===== src/rtl/uart_pkg.sv =====
// uart_pkg: shared definitions for the UART APB scheduler and the UART register block.
//   schedState_t  - scheduler FSM states
//   UART_TX_ADDR  - default APB address of the UART TX data register
//   UART_RX_ADDR  - default APB address of the UART RX data register
package uart_pkg;

  typedef enum logic [2:0] {
    IDLE,
    SETUP,
    ACCESS,
    WAIT_START,
    WAIT_DONE
  } schedState_t;

  localparam logic [31:0] UART_TX_ADDR = 32'd0;
  localparam logic [31:0] UART_RX_ADDR = 32'd1;

endpackage


===== src/rtl/uart_req_arbiter.sv =====
// uart_req_arbiter: two-requester arbiter for the UART TX path.
//   valid[1:0] - request lines from requester 0 and requester 1
//   ptr        - requester that wins when both are requesting
//   grant      - index of the winning requester (only meaningful when any valid is set)
// A constant ptr of 0 gives fixed priority; a rotating ptr gives round-robin.
module uart_req_arbiter (
  input  logic [1:0] valid,
  input  logic       ptr,
  output logic       grant
);

  always_comb begin
    grant = 1'b0;
    if (valid[0] && valid[1]) begin
      grant = ptr;
    end else if (valid[1]) begin
      grant = 1'b1;
    end
  end

endmodule


===== src/rtl/uart_apb_scheduler.sv =====
// uart_apb_scheduler: APB master that serialises UART traffic. RX reads take
// priority over TX writes; TX bytes come from two requesters through an arbiter.
// After a TX write it waits for tx_busy to rise and fall, bounded by BUSY_TIMEOUT.
//   pClk, pReset                 - clock, asynchronous active-high reset
//   reqN_valid/reqN_data/reqN_ready - TX byte handshake per requester (ready is a 1-cycle pulse)
//   rx_avail, tx_busy            - UART status levels
//   pSel/pEnable/pWrite/pAddr/pWdata/pReadData - APB master port
//   rx_data, rx_data_valid       - last RX byte read and its update pulse
//   grant_id                     - requester owning the current TX transaction
//   tx_timeout                   - pulse when the TX completion wait expires
// Build option: define UART_SCHED_RR_EN for round-robin arbitration; otherwise
// requester 0 always wins a tie.
module uart_apb_scheduler
  import uart_pkg::*;
#(
  parameter logic [31:0] TX_ADDR      = UART_TX_ADDR,
  parameter logic [31:0] RX_ADDR      = UART_RX_ADDR,
  parameter int          BUSY_TIMEOUT = 2_000_000
) (
  input  logic        pClk,
  input  logic        pReset,
  input  logic        req0_valid,
  input  logic        req1_valid,
  input  logic [7:0]  req0_data,
  input  logic [7:0]  req1_data,
  output logic        req0_ready,
  output logic        req1_ready,
  input  logic        rx_avail,
  input  logic        tx_busy,
  output logic        pSel,
  output logic        pEnable,
  output logic        pWrite,
  output logic [31:0] pAddr,
  output logic [31:0] pWdata,
  input  logic [31:0] pReadData,
  output logic [7:0]  rx_data,
  output logic        rx_data_valid,
  output logic        grant_id,
  output logic        tx_timeout
);

  localparam int CNT_W = (BUSY_TIMEOUT > 1) ? $clog2(BUSY_TIMEOUT) : 1;
  localparam logic [CNT_W-1:0] CNT_LAST = CNT_W'(BUSY_TIMEOUT - 1);

  schedState_t      state, stateNext;
  logic [CNT_W-1:0] waitCnt;
  logic             rrPtr;
  logic             grant;
  logic             accept;
  logic             waiting;
  logic             expire;
  logic             unusedReadHi;

  assign unusedReadHi = ^pReadData[31:8];

  uart_req_arbiter arb (
    .valid ({req1_valid, req0_valid}),
    .ptr   (rrPtr),
    .grant (grant)
  );

  // A TX grant only happens in IDLE when no RX byte is pending. Reset gates it
  // because state is already IDLE while reset is held.
  assign accept     = (state == IDLE) && !pReset && !rx_avail && (req0_valid || req1_valid);
  assign req0_ready = accept && !grant;
  assign req1_ready = accept && grant;

  assign waiting    = (state == WAIT_START) || (state == WAIT_DONE);
  assign expire     = waiting && (waitCnt == CNT_LAST);
  assign tx_timeout = expire;

  assign pSel    = (state == SETUP) || (state == ACCESS);
  assign pEnable = (state == ACCESS);

`ifdef UART_SCHED_RR_EN
  // The requester that just won loses the next tie.
  always_ff @(posedge pClk or posedge pReset) begin
    if (pReset) begin
      rrPtr <= 1'b0;
    end else if (accept) begin
      rrPtr <= ~grant;
    end
  end
`else
  assign rrPtr = 1'b0;
`endif

  always_ff @(posedge pClk or posedge pReset) begin
    if (pReset) begin
      state <= IDLE;
    end else begin
      state <= stateNext;
    end
  end

  always_comb begin
    stateNext = state;
    case (state)
      IDLE: begin
        if (rx_avail || accept) begin
          stateNext = SETUP;
        end
      end
      SETUP:  stateNext = ACCESS;
      ACCESS: stateNext = pWrite ? WAIT_START : IDLE;
      // Timeout is checked first so the counter bound holds in both wait states.
      WAIT_START: begin
        if (expire) begin
          stateNext = IDLE;
        end else if (tx_busy) begin
          stateNext = WAIT_DONE;
        end
      end
      WAIT_DONE: begin
        if (expire || !tx_busy) begin
          stateNext = IDLE;
        end
      end
      default: stateNext = IDLE;
    endcase
  end

  always_ff @(posedge pClk or posedge pReset) begin
    if (pReset) begin
      pWrite        <= 1'b0;
      pAddr         <= '0;
      pWdata        <= '0;
      rx_data       <= '0;
      rx_data_valid <= 1'b0;
      grant_id      <= 1'b0;
      waitCnt       <= '0;
    end else begin
      rx_data_valid <= 1'b0;
      case (state)
        IDLE: begin
          if (rx_avail) begin
            pWrite <= 1'b0;
            pAddr  <= RX_ADDR;
          end else if (accept) begin
            pWrite   <= 1'b1;
            pAddr    <= TX_ADDR;
            pWdata   <= {24'd0, (grant ? req1_data : req0_data)};
            grant_id <= grant;
          end
        end
        ACCESS: begin
          waitCnt <= '0;
          if (!pWrite) begin
            rx_data       <= pReadData[7:0];
            rx_data_valid <= 1'b1;
          end
        end
        WAIT_START, WAIT_DONE: waitCnt <= waitCnt + 1'b1;
        default: ;
      endcase
    end
  end

endmodule


===== config.mk =====
export PLATFORM = ihp-sg13g2
export DESIGN_NAME = uart_apb_scheduler
export DESIGN_NICKNAME = d
export VERILOG_FILES = /design/src/rtl/uart_pkg.sv /design/src/rtl/uart_req_arbiter.sv /design/src/rtl/uart_apb_scheduler.sv
export SDC_FILE = /design/constraint.sdc
export NUM_CORES = 1
export LEC_CHECK = 0
export ABC_AREA = 1
export CORE_MARGIN = 20
export CORE_UTILIZATION = 50
export DETAILED_ROUTE_END_ITERATION = 16
export DONT_BUFFER_PORTS = 1
export PLACE_DENSITY = 0.68
export SETUP_SLACK_MARGIN = 0.15
export SYNTH_ARGS = -nofsm -noshare
export SYNTH_HDL_FRONTEND = slang
export SYNTH_HIERARCHICAL = 1
export SYNTH_SLANG_ARGS = --single-unit

===== constraint.sdc =====
create_clock -name pClk -period 2 [get_ports pClk]
set_clock_uncertainty 0.15 [all_clocks]
set_input_delay 0.1 -clock pClk [delete_from_list [all_inputs] [get_ports pClk]]
set_output_delay 0.1 -clock pClk [all_outputs]
set_load 0.1 [all_outputs]

# After elaboration in Yosys (flattened, before gate mapping)
# Cells that the tools add are included.
# totals
output_inout_bits,80
register_bits,75
word_cells,59
input_bits,54
# op_classes
bitwise,2
muxes,16
reduce_logical,24
n_eq_ne,8
addsub,1
# ops
cell,count
2-to-1 mux 32 bit,2
one-hot mux 21 bit (2 select lines),1
adder 21 x 1 -> 21 bit (second input constant),1
equality test 21 bit (second input constant),1
one-hot mux 3 bit (5 select lines),1
2-to-1 mux 3 bit,4
2-to-1 mux 8 bit,1
logical AND 1 bit,7
equality test 3 x 2 -> 1 bit (second input constant),2
2-to-1 mux 1 bit,6
AND reduction 3 bit,2
logical OR 1 bit,5
logical NOT 1 bit,4
inequality test 2 x 1 -> 1 bit (second input constant),2
AND reduction 2 bit,2
nonzero test 2 bit,2
equality test 3 x 1 -> 1 bit (second input constant),1
equality test 3 bit (second input constant),1
logical NOT 3 bit,1
inequality test 3 bit (second input constant),1
2-to-1 mux 2 bit,1
inverter 1 bit,2
OR reduction 2 bit,1

# Logic depth before layout (Yosys ltp)
# Gate-level depths: netlist (run 1).
# depth
depth_word,7
depth_mapped,11
mapped_depth_nobuf,11

# Cells and area by module
# The synthesis (run 1) kept the hierarchy.
# modules_own_cells
mod,instances,seq_area_each_um2,area_per_inst_um2,cells_each
uart_apb_scheduler,1,2155.5,4191.2,290
uart_req_arbiter,1,0.0,29.0,3

# Least setup slack after synthesis (run 1)
# Ideal clock, no wire load.
# synth_path
kind,input -> register
start,input port pReset
end,register pWdata[0]
setup_time_ns,0.121
t_arrival_ns,1.680
path_buffers,1
cell_stages,6
path_slack_ns,0.049
t_required_ns,1.729
path_cell_list,inv_1 -> nand4_1 -> buf_1 -> nor2_2 -> nand2_1 -> nand2_1
# synth_via
elab_chain_len,5
# synth_rtl
item,line_no,rtl
"start, declared",uart_apb_scheduler.sv:21,"input logic pReset,"
logical NOT 1 bit (no source line),--,
logical AND 1 bit (3 in series),uart_apb_scheduler.sv:64,assign accept = (state == IDLE) && !pReset && !rx_avail && (req0_valid || req1_valid);
AND reduction 3 bit (no source line),--,
"end signal, assigned",uart_apb_scheduler.sv:142,"pWdata <= {24'd0, (grant ? req1_data : req0_data)};"
"end, declared",uart_apb_scheduler.sv:34,"output logic [31:0] pWdata,"
# Every way passes these cells.
# A chain may end at the register's enable or synchronous reset.

# Final worst setup path (run 1)
# layout_path
start,register state[2]
end,register pWdata[3]
# layout_via
elab_chain_len,5
# layout_rtl
item,line_no,rtl
"start, declared",uart_apb_scheduler.sv:45,"schedState_t state, stateNext;"
"start signal, assigned",uart_apb_scheduler.sv:92,state <= stateNext;
logical NOT 3 bit *,"uart_apb_scheduler.sv:64, uart_apb_scheduler.sv:134",
logical AND 1 bit (3 in series),uart_apb_scheduler.sv:64,
AND reduction 3 bit (no source line) *,--,
# Mark *: on every way between the ends. The rest lies on a longest branch, timed or not.

==> results of run 1 <==
[layout by cell type (no fill, tap or decap), types with 3 or more instances in the layout]
cell type and n:
o21ai_1 5, dlygate4sd3_1 28, buf_2 4, nand4_1 4, tielo 56, a21o_1 3
nand3_1 14, mux2_1 8, dfrbpq_1 44, a21oi_1 9, inv_2 3, nand2_1 49
nor3_1 12, inv_1 31, nor2_2 7, nor2b_1 4, nor2_1 24, buf_1 14
buf_4 11, nand2_2 6
[cells by family after synthesis]
group           Yosys count  share of synthesized area
buf+inv                  91                      0.145
simple gates            128                      0.257
flops                    44                      0.511
mux                       8                     0.0344
other cells               1                    0.00172
compound gates           21                     0.0511
[through the flow]
step / worst slack [ps] / instance area (µm²)
6_report: 265 / 4960
5_1_grt: 118 / 4960
4_1_cts: 212 / 4930
3_5_place_dp: 464 / 4320
3_3_place_gp: 472 / 4320
2_1_floorplan: 423 / 4620
[critical path: stages, from the launching register on]
cell           delay (ps)
dfrbpq_1              240
nor2_2                120
nand2_2                80
inv_1                  50
nand4_1               150
buf_2                 140
nor2_2                 60
buf_2                 130
nand2_1                80
nand3_1                50
dlygate4sd3_1         370
[power groups by stage]
stage,combinational [µW],sequential (µW),clock (µW)
floorplan,709,2280,0
global placement,822,2300,0
detailed placement,838,2310,0
CTS,942,2290,377
global route,1050,2320,411
finish,969,2290,366
[worst min path at each step]
stage / slack [ps] / cells after the start / start / endpoint
after floorplan: 50 / 2 / req0_data[0] / pWdata[0]$_DFFE_PP0P_
after global placement: 60 / 2 / req0_data[0] / pWdata[0]$_DFFE_PP0P_
after detailed placement: 80 / 2 / req0_data[3] / pWdata[3]$_DFFE_PP0P_
after CTS: 50 / 4 / req0_valid / pWdata[0]$_DFFE_PP0P_
after global routing: 40 / 5 / req1_valid / pWdata[0]$_DFFE_PP0P_
final: 60 / 5 / req1_valid / pWdata[0]$_DFFE_PP0P_
[final cells by class]
cell class	count	area, µm²
Clock inverter	4	21.8
Timing Repair Buffer	48	624
Fill cell	412	3010
Sequential cell	44	2160
Clock buffer	9	131
Inverter	30	169
Tie cell	56	406
Multi-Input combinational cell	157	1460
[metal layers]
layer   vias to the layer above  global-route usage  wire [µm]
Metal1                      957                   -          -
Metal2                      814               0.187       5050
Metal3                       16               0.107       3530
Metal4                        2                   0         75
Metal5                        -                   0          4
[timing repair]
| item | in CTS | in global routing |
|---|---|---|
| gates resized for setup | 0 | 6 |
| hold endpoints to repair | 22 | 0 |
| endpoints found under the setup margin | 0 | 9 |
| hold buffers | 28 | 0 |
| setup buffers | 0 | 2 |
[sequential cells by signal, summed over array words and instances (netlist names)]
register	cells
waitCnt	21
pWdata	8
pAddr	1
pWrite	1
rx_data	8
state	3
grant_id	1
rx_data_valid	1
==> summary.md, run 1 <==
| Metric | Value |
|---|---|
| # H-tree levels | 3 |
| Diode count | 0 |
| Rows | 23 |
| Net load switching power | roughly 1600 µW |
| Final worst path period need | approximately 1700 ps |
| Die Height | ~130 µm |
| Worst hold slack | approximately 57 ps |
| Final core occ | 0.623 |
| Initial detailed-routing violation count | 75 |
| Setup TNS | 0 ps |
| Non-Filler Instances | about 350 |
| GRT overflow | 0 |
| Netlist cell types | 27 |
| Max-fanout violation count | 0 |
| Ranking of synthesized cells by area | dfrbpq_1, buf_1, nand2_1, nor2_1, inv_1 |
| Syn_area_per_cell | around 14 µm² |
| Pint | around 2000 µW |
| Worst-Margin Slew | 514 ps |
| Placer Congestion | around 0.56 |
| Reg2reg end | pWdata[3]$_DFFE_PP0P_ |
| Top-Level Pins | between 100 and 150 |
| Via/cell ratio | around 5.1 |
| Final Hold Fails | 0 |
| DRC | 0 |
| Post-Route WL | slightly below 9000 µm |
| CTS tree | built |
| Initial Util | 0.529 |
| Top-area cell type share of the netlist area | 0.511 |
| Lkg Pwr | between 0.2 and 0.25 µW |
| WL per Instance | approximately 25 µm |
| Tap Cells | 0 |
| Clock Latency Late Sink | 230 ps |
| Nets | 400 |
| Sequential Power Share | 0.632 |
| Hold crit path type | primary input to flop |
| Reg2reg setup slack | roughly 270 ps |
| RSZ-0062 raised after global routing | no |
| Fmax | 0.576 GHz |
| Clock transition at path regs | 50 ps |
| Synthesis Warnings | 4 |
| Detailed Place HPWL | about 6500 µm |
| Top FF cell, synth | dfrbpq_1 |
| Clock share of power | 0.101 |
| Sink Count | 44 |
| Share of cells above drive strength 1 | 0.109 |
| DR vias | about 1800 |
| Area delta synth->final | 17.6% |
| Worst EP arrival | 1690 ps |
| Type of the worst setup path | flop to flop |
| Die ar. | 0.0174 mm² |
| Crit path to | pWdata[3]$_DFFE_PP0P_ |
| Post-synthesis sequential area ratio | 0.511 |
| Slew Limit Headroom | 0.795 |
| Comb power frac | 0.267 |
| Largest net degree at the start of global routing | 9 |
| Pre-antenna DRT Iters | 4 |
| Switching share of power | 0.435 |
| CP required | approximately 2000 ps |
| Period Utilization, post-route | 0.867 |
| Max-Cap Viols | 0 |
| Reg-to-Reg Start | state[2]$_DFFE_PP0P_ |
| Cells on worst reg2reg path | 10 |
| Setup crit start | state[2]$_DFFE_PP0P_ |
| Register bit total from synthesis | 44 |
| Die Wd | 132 µm |
| Run status | finished clean |
| Placed instance count | just over 300 |
| Final Power | 3630 µW |
| GRT Total Usage | 0.0709 |
| Peak VDD IR | approximately 5.8 mV |
| Most frequent cell after synthesis | buf_1 |
| Antenna viol nets, final | 0 |
| Root buf cell | buf_4 |
| Initial antenna violation count | 0 |
| First-pass GRT wire length | between 10000 and 15000 µm |
| Buffers on Ports | 0 |
| TritonCTS Buffers | 9 |
| Maximum net fanout on the critical path | 8 |
| Core area | roughly 0.008 mm² |
| Endpoints failing setup | 0 |
| Post-synth top cells | buf_1, nand2_1, dfrbpq_1 |
| Syn Inst Count | approximately 290 |
| Worst Setup End Kind | flop |
| PwrDens | approximately 730 mW/mm² |
| Synthesized cell area | around 0.0042 mm² |
| Dominant cell type by area after synthesis | dfrbpq_1 |
| Vias in the first global route | 1868 |
| Max-slew violations | 0 |
| Worst Setup Start Kind | flop |
| Worst-case clock buffer depth | 2 |
No activity file was read; power rests on OpenSTA's default activity.
==> inputs of run 2 (changes only) <==
- PLACE_DENSITY: 0.68 -> 0.7
- clock period: 2 -> 1.4 ns (I/O delays scaled with it)
==> run 2 against run 1 <==
  * Sequential cell count unchanged
  * Highest routed layer is now Metal4
  * Global-route usage increased by 1.1 points
  * Combinational power increased to 2.8 times the previous value
  * Wire length increased by 27%
  * Total power increased by 57%
  * Non-clock buffer count increased by 80
  * Register-to-register slack got worse by 250 ps
  * Worst hold slack improved by 7.4 ps
  * Largest power group is now combinational cells
  * Largest cell class unchanged
==> summary.md, run 2 (synthesized netlist as in run 1, its figures left out) <==
| Metric | Value |
|---|---|
| Run status | finished clean |
| CP required | about 1200 ps |
| Tap Cells | 0 |
| CTS tree | built |
| Final worst path period need | between 1000 and 1500 ps |
| Lkg Pwr | between 0.15 and 0.2 µW |
| Largest net degree at the start of global routing | 9 |
| Top-Level Pins | approximately 130 |
| WL per Instance | between 20 and 30 µm |
| Setup TNS | 0 ps |
| CP peak stage delay | 200 ps |
| Most frequent cells in the layout | buf_1, tielo, dfrbpq_1, nand2_1, dlygate4sd3_1 |
| Peak VDD IR | 11.4 mV |
| Die ar. | ~0.017 mm² |
| DR vias | 2211 |
| Initial antenna violation count | 0 |
| Max-Cap Viols | 0 |
| Max-slew violations | 0 |
| Period Utilization, post-route | 0.991 |
| Clock transition at path regs | around 50 ps |
| Cells on worst reg2reg path | 13 |
| Rows | 23 |
| Sequential Power Share | 0.420 |
| Final Hold Fails | 0 |
| Fmax | about 0.72 GHz |
| Antenna viol nets, final | 0 |
| Most common cell after layout, fill and taps aside | buf_1 |
| Endpoints failing setup | 0 |
| Pint | between 3000 and 4000 µW |
| Diode count | 0 |
| # H-tree levels | 3 |
| Switching share of power | 0.434 |
| Share of cells above drive strength 1 | 0.258 |
| Clock Latency Late Sink | roughly 220 ps |
| Crit path buf inv count | 5 |
| Root buf cell | buf_4 |
| Nets | between 400 and 500 |
| Reg2reg setup slack | ~20 ps |
| Die Height | between 100 and 150 µm |
| RSZ-0062 raised after global routing | yes |
| Initial Util | 0.529 |
| Via/cell ratio | between 5 and 6 |
| Type of the worst setup path | flop to primary output |
| Core area | 0.00797 mm² |
| Hold crit path type | primary input to asynchronous set/reset pin |
| Max-fanout violation count | 0 |
| Die Wd | 132 µm |
| Worst Setup End Kind | primary output |
| GRT overflow | 0 |
| Worst-path cell chain | buf_1 > inv_2 > nor2_2 > inv_2 > nor2_2 > buf_8 > a21o_1 > buf_8 |
| Post-Route WL | roughly 11000 µm |
| Final Power | 5700 µW |
| Clock share of power | 0.100 |
| Reg-to-Reg Start | state[1]$_DFFE_PP0P_ |
| Worst-case clock buffer depth | 2 |
| Largest regs | waitCnt (21), pWdata (8), rx_data (8) |
| Placer Congestion | around 0.57 |
| PwrDens | 945 mW/mm² |
| Worst-Margin Slew | around 440 ps |
| Comb power frac | 0.480 |
| Critical Path Slowest Stage Cell | dfrbpq_2 |
| Largest delay share family, worst path | buffers and inverters |
| Area delta synth->final | 42.9% |
| DRC | 0 |
| Design area | 0.00603 mm² |
| TritonCTS Buffers | 9 |
| Max FFs per register | 21 |
| Sink Count | 44 |
| Most flop-heavy register | waitCnt |
| Maximum net fanout on the critical path | 8 |
| First-pass GRT wire length | between 15000 and 20000 µm |
| Reg2reg end | waitCnt[9]$_DFFE_PP0P_ |
| Slew Limit Headroom | 0.824 |
| Worst Setup Start Kind | flop |
| Vias in the first global route | around 2200 |
| Initial detailed-routing violation count | between 100 and 150 |
| Detailed Place HPWL | 6700 µm |
| GRT Total Usage | 0.0815 |
| Buffers on Ports | 0 |
| Net load switching power | roughly 2500 µW |
| Pre-antenna DRT Iters | 4 |
| Cell Area, Placed | 0.00452 mm² |
| Worst EP arrival | 1170 ps |
## run 2: what timing repair did
| item | in CTS | in global routing |
|---|---|---|
| gates resized for setup | 41 | 51 |
| endpoints found under the hold margin | 21 | 0 |
| hold buffers | 27 | 0 |
| pin swaps | 18 | 18 |
| setup buffers | 42 | 17 |
| cloned | 0 | 0 |
| setup endpoints to repair | 31 | 39 |
## run 2: area by class of cell
class	instances	area (µm²)
clock inverters	4	21.8
clock buffers	12	152
tie cells	56	406
flip-flops and latches	44	2180
fillers	320	1940
inverters	30	194
multi-input cells	157	1610
repair buffers	128	1470
## run 2: how the worst max path moves through the flow
stage / to / cells after the start / from
2_1_floorplan: pWdata[0]$_DFFE_PP0P_ / 8 / state[2]$_DFFE_PP0P_
3_3_place_gp: req1_ready / 6 / state[2]$_DFFE_PP0P_
3_5_place_dp: pWdata[7]$_DFFE_PP0P_ / 8 / state[1]$_DFFE_PP0P_
4_1_cts: waitCnt[20]$_DFFE_PP0P_ / 7 / waitCnt[7]$_DFFE_PP0P_
5_1_grt: waitCnt[11]$_DFFE_PP0P_ / 12 / state[1]$_DFFE_PP0P_
6_report: pSel / 8 / state[1]$_DFFE_PP0P_
## run 2: layer usage
metal   vias to the layer above  routed length, µm  track usage
Metal2                     1004               6350        0.230
Metal1                     1126                  -            -
Metal5                        -                  0            0
Metal3                       81               4130        0.111
Metal4                        0                513     0.000270
## run 2: power groups by stage
stage               combinational [µW]  sequential, µW  clock [µW]
global placement                  2190            2410           0
finish                            2730            2390         568
CTS                               2520            2390         575
floorplan                         1030            3260           0
global route                      2880            2420         628
detailed placement                2220            2410           0
## run 2: through the flow
stage	hold WS, ps	instances	utilization	worst slack (ps)
after floorplan	18.9	348	-	0.808
after global placement	25.3	329	0.567	54.5
after detailed placement	26.7	329	0.567	25.1
after CTS	43.2	414	0.708	78.5
after global routing	68.3	431	0.757	-74.0
final	64.3	431	0.757	12.0
